Note: the PDK is modified. The flow below ran on ASAP7 with modified .lib files, in which the cells' delays, pin capacitances and power were randomly rescaled. The results are therefore not those of the original ASAP7. The other PDK files (.lef, .gds, wire RC) are unchanged.

$ cat src/rtl/binary_blob_tracker.sv
// Per-frame blob statistics on a binary pixel mask: set-pixel count, bounding box and
// centroid (two restoring dividers), handed to the consumer through a VALID/ACK pair.
module binary_blob_tracker #(
    parameter int H_ACTIVE   = 640,
    parameter int V_ACTIVE   = 480,
    parameter int MIN_PIXELS = 16,
    parameter int CW         = 11,
    parameter int SUM_W      = 32
) (
    input  logic          CLK,
    input  logic          RESET,
    input  logic          FRAME_START,
    input  logic          PIX_VALID,
    input  logic          BINARY_FLAG,
    output logic          RESULT_VALID,
    input  logic          RESULT_ACK,
    output logic          FOUND,
    output logic [19:0]   PIX_COUNT,
    output logic [CW-1:0] CENT_X,
    output logic [CW-1:0] CENT_Y,
    output logic [CW-1:0] XMIN,
    output logic [CW-1:0] XMAX,
    output logic [CW-1:0] YMIN,
    output logic [CW-1:0] YMAX,
    output logic          BUSY,
    output logic          OVERRUN
);

    localparam int PCW = 20;
    localparam int SCW = $clog2(SUM_W);
    localparam logic [PCW-1:0] COUNT_MAX = {PCW{1'b1}};
    localparam logic [PCW-1:0] MIN_CNT   = PCW'(MIN_PIXELS);
    localparam logic [CW-1:0]  X_LAST    = CW'(H_ACTIVE - 1);
    localparam logic [CW-1:0]  Y_LAST    = CW'(V_ACTIVE - 1);
    localparam logic [SCW-1:0] LAST_STEP = SCW'(SUM_W - 1);

    typedef enum logic [1:0] {
        S_IDLE   = 2'd0,
        S_ACCUM  = 2'd1,
        S_DIVIDE = 2'd2,
        S_HOLD   = 2'd3
    } state_t;

    state_t             state_q, state_d;
    logic [CW-1:0]      x_q, x_d, y_q, y_d;
    logic [SUM_W-1:0]   sum_x_q, sum_x_d, sum_y_q, sum_y_d;
    logic [PCW-1:0]     count_q, count_d;
    logic [CW-1:0]      xmin_q, xmin_d, xmax_q, xmax_d, ymin_q, ymin_d, ymax_q, ymax_d;
    logic [SUM_W:0]     rem_x_q, rem_x_d, rem_y_q, rem_y_d;
    logic [SUM_W-1:0]   quo_x_q, quo_x_d, quo_y_q, quo_y_d;
    logic [PCW-1:0]     divisor_q, divisor_d;
    logic [SCW-1:0]     step_q, step_d;
    logic               valid_q, valid_d, found_q, found_d, busy_q, busy_d, overrun_q, overrun_d;
    logic [PCW-1:0]     res_count_q, res_count_d;
    logic [CW-1:0]      cent_x_q, cent_x_d, cent_y_q, cent_y_d;
    logic [CW-1:0]      res_xmin_q, res_xmin_d, res_xmax_q, res_xmax_d;
    logic [CW-1:0]      res_ymin_q, res_ymin_d, res_ymax_q, res_ymax_d;
    logic               start_s, publish_s, found_pub_s;
    logic [2*SUM_W:0]   step_x_s, step_y_s;

    // One restoring-division step: shift in the next dividend bit, subtract if it fits.
    function automatic logic [2*SUM_W:0] div_step(input logic [SUM_W:0]   rem,
                                                   input logic [SUM_W-1:0] quo,
                                                   input logic [PCW-1:0]   dvs);
        logic [SUM_W:0] shifted;
        logic [SUM_W:0] dv;
        shifted = {rem[SUM_W-1:0], quo[SUM_W-1]};
        dv      = (SUM_W+1)'(dvs);
        if (shifted >= dv) begin
            return {shifted - dv, quo[SUM_W-2:0], 1'b1};
        end else begin
            return {shifted, quo[SUM_W-2:0], 1'b0};
        end
    endfunction

    // Divider step values for both axes.
    always_comb begin
        step_x_s = div_step(rem_x_q, quo_x_q, divisor_q);
        step_y_s = div_step(rem_y_q, quo_y_q, divisor_q);
    end

    // Next-state, accumulation, divider and result-publishing logic.
    always_comb begin
        state_d     = state_q;
        x_d         = x_q;
        y_d         = y_q;
        sum_x_d     = sum_x_q;
        sum_y_d     = sum_y_q;
        count_d     = count_q;
        xmin_d      = xmin_q;
        xmax_d      = xmax_q;
        ymin_d      = ymin_q;
        ymax_d      = ymax_q;
        rem_x_d     = rem_x_q;
        quo_x_d     = quo_x_q;
        rem_y_d     = rem_y_q;
        quo_y_d     = quo_y_q;
        divisor_d   = divisor_q;
        step_d      = step_q;
        valid_d     = valid_q;
        found_d     = found_q;
        res_count_d = res_count_q;
        cent_x_d    = cent_x_q;
        cent_y_d    = cent_y_q;
        res_xmin_d  = res_xmin_q;
        res_xmax_d  = res_xmax_q;
        res_ymin_d  = res_ymin_q;
        res_ymax_d  = res_ymax_q;
        overrun_d   = 1'b0;
        start_s     = 1'b0;
        publish_s   = 1'b0;
        found_pub_s = 1'b0;

        case (state_q)
            S_IDLE: begin
                if (FRAME_START) begin
                    start_s = 1'b1;
                end else begin
                    state_d = S_IDLE;
                end
            end
            S_ACCUM: begin
                if (FRAME_START) begin
                    start_s   = 1'b1;
                    overrun_d = 1'b1;
                end else if (PIX_VALID) begin
                    if (BINARY_FLAG) begin
                        sum_x_d = sum_x_q + SUM_W'(x_q);
                        sum_y_d = sum_y_q + SUM_W'(y_q);
                        count_d = (count_q != COUNT_MAX) ? count_q + PCW'(1) : count_q;
                        xmin_d  = (x_q < xmin_q) ? x_q : xmin_q;
                        xmax_d  = (x_q > xmax_q) ? x_q : xmax_q;
                        ymin_d  = (y_q < ymin_q) ? y_q : ymin_q;
                        ymax_d  = (y_q > ymax_q) ? y_q : ymax_q;
                    end else begin
                        count_d = count_q;
                    end
                    if (x_q == X_LAST) begin
                        x_d = '0;
                        y_d = y_q + CW'(1);
                    end else begin
                        x_d = x_q + CW'(1);
                    end
                    // The last pixel's own contribution is already folded into the _d values.
                    if ((x_q == X_LAST) && (y_q == Y_LAST)) begin
                        if (count_d >= MIN_CNT) begin
                            state_d   = S_DIVIDE;
                            rem_x_d   = '0;
                            quo_x_d   = sum_x_d;
                            rem_y_d   = '0;
                            quo_y_d   = sum_y_d;
                            divisor_d = count_d;
                            step_d    = '0;
                        end else begin
                            state_d   = S_HOLD;
                            publish_s = 1'b1;
                        end
                    end else begin
                        state_d = S_ACCUM;
                    end
                end else begin
                    state_d = S_ACCUM;
                end
            end
            S_DIVIDE: begin
                overrun_d          = FRAME_START;
                {rem_x_d, quo_x_d} = step_x_s;
                {rem_y_d, quo_y_d} = step_y_s;
                step_d             = step_q + SCW'(1);
                if (step_q == LAST_STEP) begin
                    state_d     = S_HOLD;
                    publish_s   = 1'b1;
                    found_pub_s = 1'b1;
                end else begin
                    state_d = S_DIVIDE;
                end
            end
            S_HOLD: begin
                if (RESULT_ACK) begin
                    if (FRAME_START) begin
                        start_s = 1'b1;
                    end else begin
                        state_d = S_IDLE;
                    end
                end else begin
                    overrun_d = FRAME_START;
                end
            end
            default: begin
                state_d = S_IDLE;
            end
        endcase

        if (start_s) begin
            state_d = S_ACCUM;
            x_d     = '0;
            y_d     = '0;
            sum_x_d = '0;
            sum_y_d = '0;
            count_d = '0;
            xmin_d  = '1;
            xmax_d  = '0;
            ymin_d  = '1;
            ymax_d  = '0;
            valid_d = 1'b0;
        end else if (publish_s) begin
            valid_d     = 1'b1;
            found_d     = found_pub_s;
            res_count_d = count_d;
            cent_x_d    = found_pub_s ? step_x_s[CW-1:0] : '0;
            cent_y_d    = found_pub_s ? step_y_s[CW-1:0] : '0;
            res_xmin_d  = xmin_d;
            res_xmax_d  = xmax_d;
            res_ymin_d  = ymin_d;
            res_ymax_d  = ymax_d;
        end else begin
            valid_d = valid_q & ~((state_q == S_HOLD) & RESULT_ACK);
        end

        busy_d = (state_d != S_IDLE);
    end

    // State, datapath and registered outputs with synchronous reset.
    always_ff @(posedge CLK) begin
        if (RESET) begin
            state_q     <= S_IDLE;
            x_q         <= '0;
            y_q         <= '0;
            sum_x_q     <= '0;
            sum_y_q     <= '0;
            count_q     <= '0;
            xmin_q      <= '1;
            xmax_q      <= '0;
            ymin_q      <= '1;
            ymax_q      <= '0;
            rem_x_q     <= '0;
            quo_x_q     <= '0;
            rem_y_q     <= '0;
            quo_y_q     <= '0;
            divisor_q   <= '0;
            step_q      <= '0;
            valid_q     <= 1'b0;
            found_q     <= 1'b0;
            busy_q      <= 1'b0;
            overrun_q   <= 1'b0;
            res_count_q <= '0;
            cent_x_q    <= '0;
            cent_y_q    <= '0;
            res_xmin_q  <= '0;
            res_xmax_q  <= '0;
            res_ymin_q  <= '0;
            res_ymax_q  <= '0;
        end else begin
            state_q     <= state_d;
            x_q         <= x_d;
            y_q         <= y_d;
            sum_x_q     <= sum_x_d;
            sum_y_q     <= sum_y_d;
            count_q     <= count_d;
            xmin_q      <= xmin_d;
            xmax_q      <= xmax_d;
            ymin_q      <= ymin_d;
            ymax_q      <= ymax_d;
            rem_x_q     <= rem_x_d;
            quo_x_q     <= quo_x_d;
            rem_y_q     <= rem_y_d;
            quo_y_q     <= quo_y_d;
            divisor_q   <= divisor_d;
            step_q      <= step_d;
            valid_q     <= valid_d;
            found_q     <= found_d;
            busy_q      <= busy_d;
            overrun_q   <= overrun_d;
            res_count_q <= res_count_d;
            cent_x_q    <= cent_x_d;
            cent_y_q    <= cent_y_d;
            res_xmin_q  <= res_xmin_d;
            res_xmax_q  <= res_xmax_d;
            res_ymin_q  <= res_ymin_d;
            res_ymax_q  <= res_ymax_d;
        end
    end

    assign RESULT_VALID = valid_q;
    assign FOUND        = found_q;
    assign PIX_COUNT    = res_count_q;
    assign CENT_X       = cent_x_q;
    assign CENT_Y       = cent_y_q;
    assign XMIN         = res_xmin_q;
    assign XMAX         = res_xmax_q;
    assign YMIN         = res_ymin_q;
    assign YMAX         = res_ymax_q;
    assign BUSY         = busy_q;
    assign OVERRUN      = overrun_q;

endmodule

$ cat config.mk
export PLATFORM = asap7
export DESIGN_NAME = binary_blob_tracker
export DESIGN_NICKNAME = d
export VERILOG_FILES = /design/src/rtl/binary_blob_tracker.sv
export SDC_FILE = /design/constraint.sdc
export NUM_CORES = 1
export LEC_CHECK = 0
export ABC_CLOCK_PERIOD_IN_PS = 1510
export BUFFER_PORTS_ARGS = -buffer_cell BUFx2_ASAP7_75t_R
export CORE_ASPECT_RATIO = 0.8
export CORE_UTILIZATION = 60
export CORNER = TC
export CTS_CLUSTER_SIZE = 28
export DETAILED_ROUTE_END_ITERATION = 10
export GPL_ROUTABILITY_DRIVEN = 0
export PLACE_DENSITY = 0.8
export RECOVER_POWER = 100
export REMOVE_ABC_BUFFERS = 1
export SKIP_LAST_GASP = 1
export SYNTH_ARGS = -nofsm -noshare
export SYNTH_HDL_FRONTEND = slang
export SYNTH_SLANG_ARGS = --single-unit
export TC_NLDM_LIB_FILES = /design/modified/asap7sc7p5t_AO_RVT_TT_nldm_211120.lib /design/modified/asap7sc7p5t_INVBUF_RVT_TT_nldm_220122.lib /design/modified/asap7sc7p5t_OA_RVT_TT_nldm_211120.lib /design/modified/asap7sc7p5t_SIMPLE_RVT_TT_nldm_211120.lib /design/modified/asap7sc7p5t_SEQ_RVT_TT_nldm_220123.lib
$ cat constraint.sdc
# times in ps, capacitances in fF
create_clock -name CLK -period 1510 [get_ports CLK]
set_clock_uncertainty 15 [all_clocks]
set_input_delay 0 -clock CLK [delete_from_list [all_inputs] [get_ports CLK]]
set_output_delay 0 -clock CLK [all_outputs]
set_load 0.5 [all_outputs]
$ cat asap7_excerpts/config.mk
# Some lines of asap7/config.mk
# The design's config.mk overrides what is set with ?=.
export DONT_USE_CELLS          = *x1p*_ASAP7* *xp*_ASAP7*
export DONT_USE_CELLS          += SDF* ICG*
export PLACE_DENSITY ?= 0.60
export MIN_ROUTING_LAYER       ?= M2
export MIN_CLK_ROUTING_LAYER   ?= M4
export MAX_ROUTING_LAYER       ?= M7
$ cat asap7_excerpts/tech.lef
# Some lines of asap7/lef/asap7_tech_1x_201209.lef
LAYER M1
  TYPE ROUTING ;
  DIRECTION VERTICAL ;
  PITCH 0.036 ;
  WIDTH 0.018 ;
END M1
LAYER M2
  TYPE ROUTING ;
  DIRECTION HORIZONTAL ;
  WIDTH 0.018 ;
  PITCH 0.045 0.036 ;
END M2
LAYER M3
  TYPE ROUTING ;
  DIRECTION VERTICAL ;
  PITCH 0.036 ;
  WIDTH 0.018 ;
END M3
LAYER M4
  TYPE ROUTING ;
  DIRECTION HORIZONTAL ;
  PITCH 0.048 ;
  WIDTH 0.024 ;
END M4
LAYER M5
  TYPE ROUTING ;
  DIRECTION VERTICAL ;
  PITCH 0.048 ;
  WIDTH 0.024 ;
END M5
LAYER M6
  TYPE ROUTING ;
  DIRECTION HORIZONTAL ;
  PITCH 0.064 ;
  WIDTH 0.032 ;
END M6
LAYER M7
  TYPE ROUTING ;
  DIRECTION VERTICAL ;
  PITCH 0.064 ;
  WIDTH 0.032 ;
  TYPE ROUTING ;
  DIRECTION VERTICAL ;
END M7
# Some lines of asap7/lef/asap7sc7p5t_28_R_1x_220121a.lef
SITE asap7sc7p5t
  CLASS CORE ;
  SIZE 0.054 BY 0.270 ;
END asap7sc7p5t
$ cat asap7_excerpts/setRC.tcl
# Some lines of asap7/setRC.tcl
# kohm/um and fF/um, for estimates until the routed wires are extracted.
set_layer_rc -layer M2 -resistance 4.62311E-02 -capacitance 1.84542E-01
set_layer_rc -layer M3 -resistance 3.63251E-02 -capacitance 1.53955E-01
set_layer_rc -layer M4 -resistance 2.03083E-02 -capacitance 1.89434E-01
set_layer_rc -layer M5 -resistance 1.93005E-02 -capacitance 1.71593E-01
set_layer_rc -layer M6 -resistance 1.18619E-02 -capacitance 1.76146E-01
set_layer_rc -layer M7 -resistance 1.25311E-02 -capacitance 1.47030E-01
set_wire_rc -signal -resistance 3.23151E-02 -capacitance 1.73323E-01
set_wire_rc -clock -resistance 5.13971E-02 -capacitance 1.44549E-01
$ cat asap7_excerpts/modified/cells.lib
/* Modified .lib (not the original ASAP7 values) */
/* An excerpt, not the whole library; the values are the modified ones that the flow read. Cells:
   for some kinds of gate, the type with the most total area after synthesis (run 1). It also covers
   part of the worst setup path after layout (run 1). Delay tables are given for some arcs of that
   path, cut to the rows and columns near its slews and loads. Of an arc's conditions, only those
   that set its delay on the path are kept. Further tables are examples, with their first few index
   points only. Units and nominal conditions, the same in each file, are given once. Other cells,
   attributes and tables are omitted. */
/* /design/modified/asap7sc7p5t_AO_RVT_TT_nldm_211120.lib (modified) */
library (asap7sc7p5t_AO_RVT_TT_nldm_211120) {
  delay_model : table_lookup;
  capacitive_load_unit (1,ff);
  leakage_power_unit : "1pW";
  time_unit : "1ps";
  voltage_unit : "1V";
  input_threshold_pct_fall : 50;
  input_threshold_pct_rise : 50;
  nom_voltage : 0.7;
  output_threshold_pct_fall : 50;
  output_threshold_pct_rise : 50;
  slew_lower_threshold_pct_fall : 10;
  slew_lower_threshold_pct_rise : 10;
  slew_upper_threshold_pct_fall : 90;
  slew_upper_threshold_pct_rise : 90;
  lu_table_template (delay_template_7x7_x1) {
    variable_1 : input_net_transition;
    variable_2 : total_output_net_capacitance;
  }
  cell (AO21x1_ASAP7_75t_R) {
    area : 0.08748;
    leakage_power () {
      value : 72.7998;
    }
    pin (Y) {
      direction : output;
      function : "(A1 * A2) + (B)";
    }
    pin (A1) {
      direction : input;
      capacitance : 0.561585;
    }
    pin (A2) {
      direction : input;
      capacitance : 0.57572;
    }
    pin (B) {
      direction : input;
      capacitance : 0.576444;
    }
  }
  cell (AOI22x1_ASAP7_75t_R) {
    area : 0.1458;
    pin (Y) {
      direction : output;
      function : "(!A1 * !B1) + (!A1 * !B2) + (!A2 * !B1) + (!A2 * !B2)";
      timing () {
        related_pin : "B2";
        timing_sense : negative_unate;
        timing_type : combinational;
        when : "(!A1 * A2 * B1)";
        cell_rise (delay_template_7x7_x1) {
          index_1 ("20, 40");
          index_2 ("0.72, 1.44, 2.88");
          values ( \
            "30.9602, 36.8127, 48.0318", \
            "38.1077, 45.036, 57.822" \
          );
        }
      }
    }
    pin (A1) {
      direction : input;
      capacitance : 1.08196;
    }
    pin (A2) {
      direction : input;
      capacitance : 1.21752;
    }
    pin (B1) {
      direction : input;
      capacitance : 0.98723;
    }
    pin (B2) {
      direction : input;
      capacitance : 1.13256;
    }
  }
}
/* /design/modified/asap7sc7p5t_INVBUF_RVT_TT_nldm_220122.lib (modified) */
library (asap7sc7p5t_INVBUF_RVT_TT_nldm_211120) {
  lu_table_template (delay_template_7x7_x1) {
    variable_1 : input_net_transition;
    variable_2 : total_output_net_capacitance;
  }
  cell (BUFx2_ASAP7_75t_R) {
    area : 0.0729;
    leakage_power () {
      value : 85.9484;
    }
    pin (Y) {
      direction : output;
      function : "A";
      timing () {
        related_pin : "A";
        timing_sense : positive_unate;
        timing_type : combinational;
        cell_rise (delay_template_7x7_x1) {
          index_1 ("40, 80");
          index_2 ("11.52, 23.04, 46.08");
          values ( \
            "49.1637, 72.2102, 118.259", \
            "56.7934, 79.8943, 126.003" \
          );
        }
      }
    }
    pin (A) {
      direction : input;
      capacitance : 0.432766;
    }
  }
  cell (INVx1_ASAP7_75t_R) {
    area : 0.04374;
    leakage_power () {
      value : 56.2747;
    }
    pin (Y) {
      direction : output;
      function : "!A";
      timing () {
        related_pin : "A";
        timing_sense : negative_unate;
        timing_type : combinational;
        cell_rise (delay_template_7x7_x1) {
          index_1 ("5, 10, 20");
          index_2 ("0.72, 1.44");
          values ( \
            "12.9164, 18.4031", \
            "16.2678, 21.7217", \
            "21.6793, 28.5523" \
          );
        }
      }
    }
    pin (A) {
      direction : input;
      capacitance : 0.60133;
    }
  }
}
/* /design/modified/asap7sc7p5t_OA_RVT_TT_nldm_211120.lib (modified) */
library (asap7sc7p5t_OA_RVT_TT_nldm_211120) {
  lu_table_template (delay_template_7x7_x1) {
    variable_1 : input_net_transition;
    variable_2 : total_output_net_capacitance;
  }
  cell (OA21x2_ASAP7_75t_R) {
    area : 0.10206;
    leakage_power () {
      value : 115.584;
    }
    pin (Y) {
      direction : output;
      function : "(A1 * B) + (A2 * B)";
      timing () {
        related_pin : "A1";
        timing_sense : positive_unate;
        timing_type : combinational;
        cell_rise (delay_template_7x7_x1) {
          index_1 ("5, 10, 20");
          index_2 ("1.44, 2.88");
          values ( \
            "27.9764, 32.8679", \
            "29.9936, 34.8818", \
            "34.3842, 39.1982" \
          );
        }
      }
    }
    pin (A1) {
      direction : input;
      capacitance : 0.493669;
    }
    pin (A2) {
      direction : input;
      capacitance : 0.520553;
    }
    pin (B) {
      direction : input;
      capacitance : 0.509662;
    }
  }
}
/* /design/modified/asap7sc7p5t_SIMPLE_RVT_TT_nldm_211120.lib (modified) */
library (asap7sc7p5t_SIMPLE_RVT_TT_nldm_211120) {
  lu_table_template (delay_template_7x7_x1) {
    variable_1 : input_net_transition;
    variable_2 : total_output_net_capacitance;
  }
  power_lut_template (power_template_7x7_x1) {
    variable_1 : input_transition_time;
    variable_2 : total_output_net_capacitance;
  }
  cell (AND2x2_ASAP7_75t_R) {
    area : 0.08748;
    leakage_power () {
      value : 92.8673;
    }
    pin (Y) {
      direction : output;
      function : "(A * B)";
      timing () {
        related_pin : "B";
        timing_sense : positive_unate;
        timing_type : combinational;
        cell_rise (delay_template_7x7_x1) {
          index_1 ("160, 320");
          index_2 ("1.44, 2.88, 5.76");
          values ( \
            "83.7493, 91.0611, 103.126", \
            "103.836, 112.167, 124.827" \
          );
        }
      }
      internal_power () {
        related_pin : "B";
        rise_power (power_template_7x7_x1) {
          index_1 ("5, 10, 20");
          index_2 ("1.44, 2.88");
          values ( \
            "0.168093, 0.175703", \
            "0.164846, 0.172373", \
            "0.158998, 0.163366" \
          );
        }
      }
    }
    pin (A) {
      direction : input;
      capacitance : 0.483326;
    }
    pin (B) {
      direction : input;
      capacitance : 0.526322;
    }
  }
  cell (MAJx2_ASAP7_75t_R) {
    area : 0.13122;
    leakage_power () {
      value : 186.809;
    }
    pin (Y) {
      direction : output;
      function : "(A * B) + (A * C) + (B * C)";
      timing () {
        related_pin : "A";
        timing_sense : positive_unate;
        timing_type : combinational;
        cell_rise (delay_template_7x7_x1) {
          index_1 ("5, 10, 20");
          index_2 ("1.44, 2.88, 5.76");
          values ( \
            "35.7627, 42.1086, 52.8836", \
            "38.1971, 44.5304, 55.3049", \
            "43.5353, 49.8439, 60.617" \
          );
        }
      }
    }
    pin (A) {
      direction : input;
      capacitance : 0.519928;
    }
    pin (B) {
      direction : input;
      capacitance : 0.981108;
    }
    pin (C) {
      direction : input;
      capacitance : 0.834339;
    }
  }
  cell (NAND2x1_ASAP7_75t_R) {
    area : 0.08748;
    leakage_power () {
      value : 45.6178;
    }
    pin (Y) {
      direction : output;
      function : "(!A) + (!B)";
      timing () {
        related_pin : "B";
        timing_sense : negative_unate;
        timing_type : combinational;
        cell_rise (delay_template_7x7_x1) {
          index_1 ("160, 320");
          index_2 ("0.72, 1.44");
          values ( \
            "42.5402, 53.7101", \
            "60.3524, 74.8904" \
          );
        }
      }
    }
    pin (A) {
      direction : input;
      capacitance : 0.871361;
    }
    pin (B) {
      direction : input;
      capacitance : 0.871491;
    }
  }
  cell (NOR2x1_ASAP7_75t_R) {
    area : 0.08748;
    leakage_power () {
      value : 71.3946;
    }
    pin (Y) {
      direction : output;
      function : "(!A * !B)";
      timing () {
        related_pin : "A";
        timing_sense : negative_unate;
        timing_type : combinational;
        cell_rise (delay_template_7x7_x1) {
          index_1 ("5, 10, 20");
          index_2 ("0.72, 1.44, 2.88");
          values ( \
            "12.2499, 15.953, 23.2483", \
            "14.2345, 17.9669, 25.3", \
            "17.3855, 21.5386, 28.9111" \
          );
        }
      }
    }
    pin (A) {
      direction : input;
      capacitance : 0.951292;
    }
    pin (B) {
      direction : input;
      capacitance : 0.966321;
    }
  }
  cell (OR3x1_ASAP7_75t_R) {
    area : 0.08748;
    leakage_power () {
      value : 65.1991;
    }
    pin (Y) {
      direction : output;
      function : "(A) + (B) + (C)";
    }
    pin (A) {
      direction : input;
      capacitance : 0.526443;
    }
    pin (B) {
      direction : input;
      capacitance : 0.492225;
    }
    pin (C) {
      direction : input;
      capacitance : 0.49248;
    }
  }
  cell (OR4x1_ASAP7_75t_R) {
    area : 0.10206;
    pin (Y) {
      direction : output;
      function : "(A) + (B) + (C) + (D)";
      timing () {
        related_pin : "D";
        timing_sense : positive_unate;
        timing_type : combinational;
        cell_fall (delay_template_7x7_x1) {
          index_1 ("20, 40, 80");
          index_2 ("1.44, 2.88, 5.76");
          values ( \
            "65.8784, 75.8402, 92.5186", \
            "71.0129, 80.9242, 97.5975", \
            "78.5993, 88.9037, 105.849" \
          );
        }
      }
    }
    pin (A) {
      direction : input;
      capacitance : 0.530596;
    }
    pin (B) {
      direction : input;
      capacitance : 0.491151;
    }
    pin (C) {
      direction : input;
      capacitance : 0.487522;
    }
    pin (D) {
      direction : input;
      capacitance : 0.504836;
    }
  }
  cell (XNOR2x2_ASAP7_75t_R) {
    area : 0.16038;
    leakage_power () {
      value : 170.307;
    }
    pin (Y) {
      direction : output;
      function : "(A * B) + (!A * !B)";
      timing () {
        related_pin : "A";
        timing_sense : positive_unate;
        timing_type : combinational;
        when : "B";
        cell_rise (delay_template_7x7_x1) {
          index_1 ("5, 10, 20");
          index_2 ("1.44, 2.88, 5.76");
          values ( \
            "25.9192, 30.2934, 37.8053", \
            "27.2858, 31.6594, 39.1729", \
            "29.9467, 34.3058, 41.7913" \
          );
        }
      }
      internal_power () {
        related_pin : "B";
        when : "!A";
        rise_power (power_template_7x7_x1) {
          index_1 ("5, 10");
          index_2 ("1.44, 2.88");
          values ( \
            "0.626804, 0.636837", \
            "0.621737, 0.631354" \
          );
        }
      }
    }
    pin (A) {
      direction : input;
      capacitance : 0.855936;
    }
    pin (B) {
      direction : input;
      capacitance : 0.827506;
    }
  }
}
/* /design/modified/asap7sc7p5t_SEQ_RVT_TT_nldm_220123.lib (modified) */
library (asap7sc7p5t_SEQ_RVT_TT_nldm_220123) {
  lu_table_template (delay_template_7x7) {
    variable_1 : input_net_transition;
    variable_2 : total_output_net_capacitance;
  }
  power_lut_template (passive_power_template_7x1) {
    variable_1 : input_transition_time;
  }
  cell (DFFHQNx1_ASAP7_75t_R) {
    area : 0.2916;
    leakage_power () {
      value : 128.653;
    }
    pin (QN) {
      direction : output;
      function : "IQN";
      timing () {
        related_pin : "CLK";
        timing_sense : non_unate;
        timing_type : rising_edge;
        cell_fall (delay_template_7x7) {
          index_1 ("10, 20");
          index_2 ("2.88, 5.76");
          values ( \
            "103.161, 124.287", \
            "108.722, 129.853" \
          );
        }
      }
    }
    pin (CLK) {
      direction : input;
      capacitance : 0.436757;
      internal_power () {
        when : "(!D * !QN)";
        fall_power (passive_power_template_7x1) {
          index_1 ("5, 10, 20");
          values ( \
            "0.734511, 0.730118, 0.722568" \
          );
        }
      }
    }
    pin (D) {
      direction : input;
      capacitance : 0.514116;
    }
    ff (IQN,IQNN) {
      clocked_on : "CLK";
      next_state : "!D";
    }
  }
}
Results with the modified .lib:
; ---- Cells and area after synthesis (run 1), for the excerpt's cell types
[synth_cells_by_type]
columns = cell, count, total_area_um2
row1 = DFFHQNx1, 395, 115.182
row2 = XNOR2x2, 165, 26.463
row3 = AND2x2, 289, 25.282
row4 = BUFx2, 226, 16.475
row5 = NAND2x1, 177, 15.484
row6 = AO21x1, 175, 15.309
row7 = OA21x2, 145, 14.799
row8 = INVx1, 243, 10.629
row9 = NOR2x1, 114, 9.973
row10 = MAJx2, 60, 7.873
row11 = OR3x1, 86, 7.523
row12 = OR4x1, 23, 2.347
row13 = AOI22x1, 9, 1.312
row14 = other types (32), 668, 82.567
row15 = all cells, 2775, 351.218

; ---- Worst setup path after layout (run 1), arc by arc
; With extracted wires. A load is pins plus wire; the timer also models wire resistance, so a delay can differ from the table's value at that load.
[layout_path_start]
kind = register to register
launch_clock_arrival_ps = 92.8
[layout_arcs]
columns = cell, pins, edges, input_wire_delay_ps, input_transition_ps, fanout, load_fF, arc_delay_ps
row1 = DFFHQNx1, CLK -> QN, rise -> fall, 0.0, 15.9, 5, 4.15, 115.6
row2 = OR5x1, C -> Y, fall -> fall, 0.1, 75.7, 3, 2.66, 100.5
row3 = OR4x1, A -> Y, fall -> fall, 0.4, 47.7, 2, 1.18, 67.7
row4 = OR4x1, D -> Y, fall -> fall, 0.1, 26.7, 3, 2.30, 73.4
row5 = OR2x2, B -> Y, fall -> fall, 0.2, 40.5, 3, 2.93, 55.7
row6 = AOI22x1, B2 -> Y, fall -> rise, 0.2, 26.6, 3, 2.59, 48.8
row7 = AND4x1, C -> Y, rise -> rise, 0.1, 72.4, 1, 0.64, 72.8
row8 = AND5x1, C -> Y, rise -> rise, 0.1, 27.5, 5, 5.00, 112.3
row9 = NAND2x1, A -> Y, rise -> fall, 1.0, 101.1, 46, 36.76, 162.2
row10 = NAND2x1, B -> Y, fall -> rise, 3.8, 319.6, 2, 1.17, 69.4
row11 = BUFx2, A -> Y, rise -> rise, 0.1, 76.5, 43, 37.75, 99.4
row12 = AND2x2, B -> Y, rise -> rise, 22.4, 197.6, 10, 5.59, 107.0
row13 = AO32x1, B1 -> Y, rise -> rise, 0.2, 62.3, 1, 0.72, 72.8
[layout_capture]
arrival_ps = 1279.3
required_ps = 1553.5
setup_slack_ps = 274.1

Results with the modified .lib:
==> metrics.txt, run 1 <==
r2r startpoint=count_q[2]; Crit-path slowest cell=NAND2x1; Worst R2R Setup Slack=~270 ps; IO buf count=95; Rows=79; Num CTS Buffers=24; Cell variety after synth=45; critical path launch point=count_q[2]; RSZ-0062 raised after global routing=false; Worst Tran Pin Value=between 400 and 500 ps; DP HPWL=around 5000 um; failing checks=negative hold slack, max-slew violations; WL per Instance=2.38 um; die width=about 29 um; Setup CP Type=reg -> reg; Clk pin slew, worst setup/hold paths=20 ps; commonest cells after routing, fill and taps aside=DFFHQNx1 (395), AND2x2 (290), INVx1 (242); commonest non-fill, non-tap cell in the layout=DFFHQNx1; DR DRC count=0; Seq cells post-synth=roughly 400; outcome=finished with violations; number of max-cap violations=0; Yosys Warn Count=1; share of layout cells above drive strength 1=about two fifths; die height=around 24 um; Seq/Total Area, Yosys=approximately 33%; routed wire length=roughly 7000 um; n_diodes=0; Routed Antenna Nets=0; delay-heaviest family, CP=simple AND/OR/NAND/NOR gates; cell count after synthesis=about 2800; Final Hold Viols=4; upper clock frequency limit=0.809 GHz; gr usage total=roughly an eighth; PD cells=1790 nW/um^2; min-delay src=RESET; DR pass1 iterations=5; Max Fanout on Critical Path=46; TritonCTS clock tree=built; Post-synth ARST share=0%; first-pass GRT wire length=about 11000 um; area of the core=between 500 and 600 um^2; io pins=96; CTS max path bufs=3; clk root buf=BUFx8; Worst path max stage delay=roughly 160 ps; worst-path cell chain=OR5x1 > OR4x1 > OR4x1 > OR2x2 > AOI22x1 > AND4x1 > AND5x1 > NAND2x1 > NAND2x1 > BUFx2 > AND2x2 > AO32x1; crit share post-route=about four fifths; Clk Latency, worst-skew pair=95 ps; DR vias=roughly 24000; vias in the first global route=around 22000; Slew Limit Fails=between 150 and 200; die area=slightly below 700 um^2; Final min period=1236 ps; Initial Utilization=between 60% and 70%; maximum VDD drop=between 1000 and 1500 uV; Vias/cell=between 8 and 9; setup violators final=0; CTS H-tree lvls=1; WHS=-3.43 ps; Post-Syn Area per Cell=roughly 0.13 um^2; Layout fillers=approximately 2800; CP bufs+invs=1; grt ovf=0; Post-DP Area=349 um^2; ys flop type=DFFHQNx1; Synth Cell Area=around 350 um^2; Final Instance Area=between 300 and 400 um^2; Hold Path Class=in -> reg; Setup TNS=0 ps; clk sinks=approximately 400; DR iter-0 viols=~500; Area growth, synth to finish=2.22%; required time worst endpoint=roughly 1600 ps; Critical Path End Type=flop; Nets=roughly 2700; CP Data Arrival Time=between 1000 and 1500 ps; Pleak=around 260 nW; largest net degree at the start of global routing=around 120; worst rel slew slack=-42.7%; post-CTS resize count=0; CP startpoint kind=flop
[worst min-delay path, delay by kind of cell]
family | cells | cell delay (ps)
simple gates | 1 | 36
buf+inv | 3 | 90
[synth_stat cells, types with 85 or more instances]
master    count  area [um^2]
AND2x2      289         25.3
AND3x1      119         10.4
AO21x1      175         15.3
BUFx2       226         16.5
DFFHQNx1    395          115
INVx1       243         10.6
NAND2x1     177         15.5
NOR2x1      114         9.97
OA21x2      145         14.8
OAI22x1      85         12.4
OR3x1        86         7.52
XNOR2x2     165         26.5
[kinds of logic (layout without fill, tap and decap cells)]
kind of cell | Yosys count | after routing | share of synthesized area (%)
flops | 395 | 395 | 32.8
xor+xnor | 228 | 228 | 10.4
buf+inv | 479 | 423 | 7.98
compound gates | 699 | 699 | 23.1
simple gates | 910 | 910 | 23.2
fa+ha+maj | 64 | 64 | 2.47
[path summary, 6_finish.rpt]
kind	end	cells after the start
max	XMAX[9]	12
min	quo_x_q[22]	4
max reg2reg	XMAX[9]	12
min reg2reg	rem_y_q[27]	1
[state kept, by name (all words and copies together) (netlist names), 20 cells and up]
name       flops
PIX_COUNT     20
count_q       20
divisor_q     20
quo_x_q       32
quo_y_q       32
rem_x_q       32
rem_y_q       32
sum_x_q       32
sum_y_q       32
[per-layer routing]
metal / global-route usage (%) / wire [um] / up-vias
M1: - / - / 9165
M2: 29.6 / 2700 / 13000
M3: 24.7 / 3410 / 1367
M4: 2.04 / 690 / 134
M5: 1.70 / 154 / 0
M6: 0 / 0 / 0
M7: 0 / 0 / -
[repair_timing]
item | 4_1_cts | 5_1_grt
setup buffers | 0 | 0
endpoints found under the hold margin | 42 | 0
hold buffers | 12 | 0
[metrics by stage]
stage | setup slack [ps] | utilization (%) | power [W] | instances | hold slack, ps
after global placement | 445 | 60.6 | 0.000432 | 2861 | 25.4
after detailed placement | 426 | 60.6 | 0.000432 | 2861 | 27.3
after global routing | 247 | 62.3 | 0.000653 | 2917 | 3.14
final | 274 | 62.3 | 0.000643 | 2917 | -3.43
after floorplan | 90.8 | - | 0.000426 | 2539 | -21.9
after CTS | 430 | 62.4 | 0.000645 | 2917 | 1.74
[area by class of cell]
class | instances | area [um^2] | share of cell area, %
clock inverter | 8 | 0.816 | 0.227
timing repair buffer | 136 | 10.3 | 2.86
multi-input combinational | 1901 | 208 | 57.8
clock buffer | 36 | 8.62 | 2.40
inverter | 243 | 10.7 | 2.97
tap | 198 | 5.77 | 1.61
sequential | 395 | 115 | 32.1
[power breakdown]
group	switching, W	leakage [nW]	internal [W]	total, W
Combinational	0.0000125	198	0.00000633	0.0000191
Sequential	0.000000895	48.3	0.000399	0.000400
Clock	0.000103	9.01	0.000120	0.000224
Total	0.000117	255	0.000526	0.000643
(Power assumes the default switching activity.)
==> run 2, diff against run 1 <==
Settings changed: ABC_CLOCK_PERIOD_IN_PS 1510 to 1300.
Clock period 1510 ps to 1300 ps, I/O delays scaled along.
Results with the modified .lib:
==> run 2 against run 1 <==
Effect of this change: the flow finishes with violations (max-capacitance violations, max-slew violations); global-route usage about the same; routed wire length increased by 0.30%; worst hold slack improved by 7.0 ps; critical path type unchanged; critical endpoint is now quo_y_q[13]; largest power group unchanged.
==> metrics.txt, run 2 (same netlist as run 1, synthesis figures left out) <==
outcome=finished with violations (unchanged); failing checks=max-capacitance violations, max-slew violations (was negative hold slack, max-slew violations); WHS Path Cells=5 (was 4); CTS max path bufs=3 (unchanged); Final Hold Viols=0 (was 4); Vias/cell=8.16 (was 8.12); DR vias=23800 (was 23700); clk sinks=395 (unchanged); Hold Path Class=in -> reg (unchanged); DR pass1 iterations=4 (was 5); maximum VDD drop=1130 uV (was 1380 uV); Pleak=256 nW (was 255 nW); # hold bufs at CTS=11 (was 12); post-CTS resize count=0 (unchanged); Nets=2712 (was 2711); CTS H-tree lvls=1 (unchanged); largest net degree at the start of global routing=140 (was 117); Area growth, synth to finish=2.26% (was 2.22%); commonest non-fill, non-tap cell in the layout=DFFHQNx1 (unchanged); first-pass GRT wire length=10900 um (about the same); DR DRC count=0 (unchanged); die width=29.1 um (unchanged); io pins=96 (unchanged); Hold EP=step_q[4] (was quo_x_q[22]); upper clock frequency limit=0.867 GHz (was 0.809 GHz); CP Data Arrival Time=1194 ps (was 1279 ps); Reg2Reg Depth=13 (was 12); Critical R2R Capture=quo_y_q[13] (was XMAX[9]); Flop pwr share=62.3% (was 62.2%); clk root buf=BUFx8 (unchanged); Setup CP Type=reg -> reg (unchanged); Worst Tran Pin Value=532 ps (was 457 ps); Critical Path End Type=flop (unchanged); crit share post-route=88.8% (was 81.8%); RSZ-0062 raised after global routing=false (unchanged); internal power=0.000606 W (was 0.000526 W); Clk pin slew, worst setup/hold paths=16 ps (was 20 ps); area of the core=576 um^2 (unchanged); Final min period=1154 ps (was 1236 ps); share of layout cells above drive strength 1=38.5% (was 38.4%); Sw Pwr=0.000139 W (was 0.000117 W); Clk Latency, worst-skew pair=98 ps (was 95 ps); Clock Power Share=34.7% (was 34.8%); min-delay src=RESET (unchanged); placed insts=2863 (was 2861); switching fraction of total power=18.7% (was 18.2%); die height=23.6 um (unchanged); Setup Buffers After CTS=0 (unchanged); required time worst endpoint=1340 ps (was 1553 ps); Slew Limit Fails=183 (was 163); Num CTS Buffers=24 (unchanged); WL per Instance=2.39 um (was 2.38 um); TritonCTS clock tree=built (unchanged); commonest cells after routing, fill and taps aside=DFFHQNx1 (395), AND2x2 (290), INVx1 (243) (was DFFHQNx1 (395), AND2x2 (290), INVx1 (242)); vias in the first global route=21700 (was 21800); Initial Utilization=61.0% (unchanged); grt ovf=0 (unchanged); PD cells=2080 nW/um^2 (was 1790 nW/um^2); CP startpoint kind=flop (unchanged); die area=687 um^2 (unchanged); n_diodes=0 (unchanged); setup violators final=0 (unchanged); Final Instance Area=359 um^2 (about the same); Worst R2R Setup Slack=146 ps (was 274 ps); DR iter-0 viols=461 (was 495); gr usage total=12.0% (was 11.9%); routed wire length=6980 um (was 6960 um); DP HPWL=4850 um (was 4910 um); total power draw=0.000746 W (was 0.000643 W); Rows=79 (unchanged); IO buf count=95 (unchanged); Final Non-Filler Cells=2917 (unchanged); Post-DP Area=350 um^2 (was 349 um^2); r2r startpoint=count_q[2] (unchanged); Routed Antenna Nets=0 (unchanged); number of max-cap violations=1 (was 0); Max Fanout on Critical Path=32 (was 46); Comb pwr share=3.0% (about the same); worst rel slew slack=-66.4% (was -42.7%)
run 2: critical path: stages, from the launching register on:
cell      delay (ps)
DFFHQNx1         114
OR5x1             99
OR4x1             67
OR4x1             74
OR2x2             55
AOI22x1           47
AND4x1            71
AND5x1           116
OR3x2             52
BUFx2             58
NAND2x1          106
BUFx2             98
OA211x2           94
AOI211x1          32
run 2: area by class of cell:
| class | instances | area (um^2) |
|---|---|---|
| Clock inverter | 12 | 1.43 |
| Inverter | 243 | 10.6 |
| Tap cell | 198 | 5.77 |
| Clock buffer | 31 | 7.99 |
| Sequential cell | 395 | 115 |
| Timing Repair Buffer | 137 | 10.4 |
| Multi-Input combinational cell | 1901 | 208 |
| Fill cell | 2831 | 217 |
run 2: worst max-delay path by stage:
| stage | start | endpoint | slack, ps | depth (start not counted) |
|---|---|---|---|---|
| after CTS | count_q[2] | quo_x_q[4] | 242 | 14 |
| after detailed placement | count_q[2] | quo_x_q[4] | 241 | 14 |
| final | count_q[2] | quo_y_q[13] | 146 | 13 |
| after global placement | count_q[2] | quo_x_q[6] | 258 | 14 |
| after global routing | count_q[2] | quo_y_q[13] | 117 | 13 |
| after floorplan | state_q[1] | PIX_COUNT[0] | -119 | 8 |
run 2: metrics by stage:
step	setup slack, ps	hold slack (ps)	utilization, %	setup TNS (ps)
6_report	146	3.61	62.4	0
5_1_grt	117	3.87	62.4	0
4_1_cts	242	0.172	62.5	0
3_5_place_dp	241	32.1	60.7	0
3_3_place_gp	258	32.0	60.7	0
2_1_floorplan	-119	-21.9	-	-3232
run 2: power by group through the flow:
stage | Clock, W | Sequential (W) | Combinational, W
after floorplan | 0 | 0.000480 | 0.0000152
after global placement | 0 | 0.000480 | 0.0000215
after global routing | 0.000271 | 0.000464 | 0.0000232
after CTS | 0.000260 | 0.000465 | 0.0000224
final | 0.000259 | 0.000464 | 0.0000222
after detailed placement | 0 | 0.000480 | 0.0000217
run 2: metal layers:
layer / vias to the layer above / track usage [%] / routed length (um)
M1: 9165 / - / -
M5: 0 / 1.69 / 151
M4: 143 / 2.00 / 703
M2: 13100 / 29.9 / 2730
M3: 1422 / 24.5 / 3400
M7: - / 0 / 0
M6: 0 / 0 / 0
==> run 3, diff against run 2 <==
Settings changed: ABC_AREA set to 1, CTS_CLUSTER_DIAMETER set to 30.
Results with the modified .lib:
==> run 3 against run 2 <==
Effect of this change: the run ends with max-slew violations unresolved; combinational power grew 36%; final cell count up 23%; sequential share of layout area fell by 3.6 points; first-iteration DRC count grew 2.2%; die area grew 12%; synthesized cell count rose by 24%; worst setup slack gained 83 ps; sequential cell count did not move; highest routed layer unchanged.
==> metrics.txt, run 3 <==
Rows=84 (was 79); CTS H-tree lvls=1 (unchanged); number of max-cap violations=0 (was 1); IO buf count=95 (unchanged); Hold Path Class=in -> reg (unchanged); TritonCTS clock tree=built (unchanged); die width=30.8 um (was 29.1 um); M4 Resource Use GR=1.62% (was 2.00%); Synth Cell Area=398 um^2 (was 351 um^2); Clk Latency, worst-skew pair=90 ps (was 98 ps); delay-heaviest family, CP=buffers and inverters (was simple AND/OR/NAND/NOR gates); Post-synth ARST share=0% (unchanged); Clk pin slew, worst setup/hold paths=21 ps (was 16 ps); Critical Path End Type=flop (unchanged); count leader, synth=NOR2x1 (was DFFHQNx1); vias in the first global route=25400 (was 21700); Nets=3379 (was 2712); Final Hold Viols=0 (unchanged); gr usage total=11.9% (was 12.0%); Layout fillers=3368 (was 2831); largest net degree at the start of global routing=97 (was 140); worst rel slew slack=-31.1% (was -66.4%); clk sinks=395 (unchanged); clk root buf=BUFx8 (unchanged); Worst path max stage delay=200 ps (was 116 ps); cell count after synthesis=3438 (was 2775); top post-synthesis cells by area=DFFHQNx1 (29%), NOR2x1 (12%), NAND2x1 (9.4%) (was DFFHQNx1 (33%), XNOR2x2 (7.5%), AND2x2 (7.2%)); required time worst endpoint=1351 ps (was 1340 ps); DP HPWL=5500 um (was 4850 um); failing checks=max-slew violations (was max-capacitance violations, max-slew violations); Synth top area share=29.0% (was 32.8%); Pleak=279 nW (was 256 nW); placed insts=3549 (was 2863); Core Util, Final=62.0% (was 62.4%); Cell variety after synth=38 (was 45); DR vias=27100 (was 23800); Final Non-Filler Cells=3586 (was 2917); share of layout cells above drive strength 1=23.3% (was 38.5%); routed wire length=7720 um (was 6980 um); maximum VDD drop=959 uV (was 1130 uV); area of the core=652 um^2 (was 576 um^2); M3 Use GR=25.6% (was 24.5%); Worst Tran Pin Value=419 ps (was 532 ps); Slew Limit Fails=145 (was 183); first-pass GRT wire length=12400 um (was 10900 um); M2 usage=28.7% (was 29.9%); ys flop type=DFFHQNx1 (unchanged); io pins=96 (unchanged); Routed Antenna Nets=0 (unchanged); CTS max path bufs=3 (unchanged); post-CTS resize count=0 (unchanged); outcome=finished with violations (unchanged); Seq/Total Area, Yosys=29.0% (was 32.8%); PD cells=1750 nW/um^2 (was 2080 nW/um^2); WL per Instance=2.15 um (was 2.39 um); Crit path top cell by count=INVx1; DR DRC count=0 (unchanged); Num CTS Buffers=18 (was 24); cell taking the most area after synthesis=DFFHQNx1 (unchanged); Seq cells post-synth=395 (unchanged); n_diodes=0 (unchanged); Vias/cell=7.55 (was 8.16); die height=25.0 um (was 23.6 um); Setup CP Type=reg -> reg (unchanged); DR pass1 iterations=4 (unchanged); Worst R2R Setup Slack=229 ps (was 146 ps); Max Fanout on Critical Path=35 (was 32); DR iter-0 viols=471 (was 461); upper clock frequency limit=0.934 GHz (was 0.867 GHz); worst-path cell chain=INVx1 > NOR2x1 > INVx1 > NAND2x1 > BUFx2 > AND2x2 > NOR3x1 (was OR5x1 > OR4x1 > OR4x1 > OR2x2 > AOI22x1 > AND4x1 > AND5x1 > OR3x2 > BUFx2 > NAND2x1 > BUFx2 > OA211x2 > AOI211x1); commonest cells after routing, fill and taps aside=NOR2x1 (567), INVx1 (464), NAND2x1 (430) (was DFFHQNx1 (395), AND2x2 (290), INVx1 (243)); commonest non-fill, non-tap cell in the layout=NOR2x1 (was DFFHQNx1); synth cell count leaders=NOR2x1 (566), INVx1 (466), NAND2x1 (428), DFFHQNx1 (395), OA21x2 (259) (was DFFHQNx1 (395), AND2x2 (289), INVx1 (243), BUFx2 (226), NAND2x1 (177)); Area growth, synth to finish=1.64% (was 2.26%); CP Data Arrival Time=1122 ps (was 1194 ps); RSZ-0062 raised after global routing=false (unchanged); Final min period=1071 ps (was 1154 ps); Crit-path slowest cell=INVx1 (was AND5x1); CP startpoint kind=flop (unchanged); CP bufs+invs=3 (was 2); crit share post-route=82.4% (was 88.8%); Yosys Warn Count=1 (unchanged); Initial Utilization=61.0% (about the same); die area=770 um^2 (was 687 um^2); busiest grt layer=M2 (unchanged); grt ovf=0 (unchanged); Post-Syn Area per Cell=0.116 um^2 (was 0.127 um^2); setup violators final=0 (unchanged)
run 3: worst reg2reg max path, stage delays in order (launching register included):
cell      delay (ps)
DFFHQNx1          92
INVx1            198
NOR2x1            81
INVx1            200
NAND2x1          194
BUFx2            140
AND2x2           108
NOR3x1            19
run 3: area by class of cell:
type / count / area, um^2 / share of cell area, %
Timing Repair Buffer: 133 / 10.3 / 2.55
Clock buffer: 25 / 6.09 / 1.51
Sequential cell: 395 / 115 / 28.5
Clock inverter: 1 / 0.554 / 0.137
Inverter: 476 / 21.1 / 5.23
Multi-Input combinational cell: 2345 / 245 / 60.6
Tap cell: 211 / 6.15 / 1.52
run 3: layer usage:
layer | routed length, um | part of all wire, %
M7 | 0 | 0
M6 | 0 | 0
M3 | 3830 | 50
M2 | 2990 | 39
M5 | 149 | 1.9
M4 | 738 | 9.6
run 3: path summary, 6_finish.rpt:
check / start / endpoint / depth (start not counted)
max: state_q[0] / quo_y_q[7] / 7
min: RESET / quo_x_q[12] / 5
max reg2reg: state_q[0] / quo_y_q[7] / 7
min reg2reg: quo_x_q[14] / quo_x_q[15] / 3
run 3: repair_timing:
action	4_1_cts	5_1_grt
hold buffers	11	0
setup buffers	0	0
setup endpoints to repair	0	0
endpoints found under the hold margin	13	0
run 3: logic make-up (layout without fill, tap and decap cells):
logic type / Yosys count / in the layout / synth area share (%)
buffers and inverters: 698 / 635 / 9.44
XOR/XNOR: 181 / 181 / 7.30
flip-flops: 395 / 395 / 29.0
AND/OR/NAND/NOR: 1348 / 1348 / 31.7
adder cells (fa/ha/maj): 9 / 9 / 0.370
AO/OA/AOI/OAI: 807 / 807 / 22.2
run 3: report_power, final:
group | internal [W] | total (W) | switching (W)
logic | 0.0000111 | 0.0000301 | 0.0000188
registers | 0.000461 | 0.000463 | 0.00000153
clock network | 0.000101 | 0.000214 | 0.000113
total | 0.000573 | 0.000707 | 0.000134
run 3: through the flow:
stage | cell area [um^2] | worst slack, ps | hold slack [ps] | setup TNS, ps | total power [W]
detailed placement | 397 | 423 | 45.4 | 0 | 0.000510
global route | 404 | 195 | 1.46 | 0 | 0.000718
global placement | 397 | 447 | 44.6 | 0 | 0.000510
finish | 404 | 229 | 1.93 | 0 | 0.000707
CTS | 405 | 415 | 3.56 | 0 | 0.000709
floorplan | 381 | -1711 | -21.9 | -337164 | 0.000513
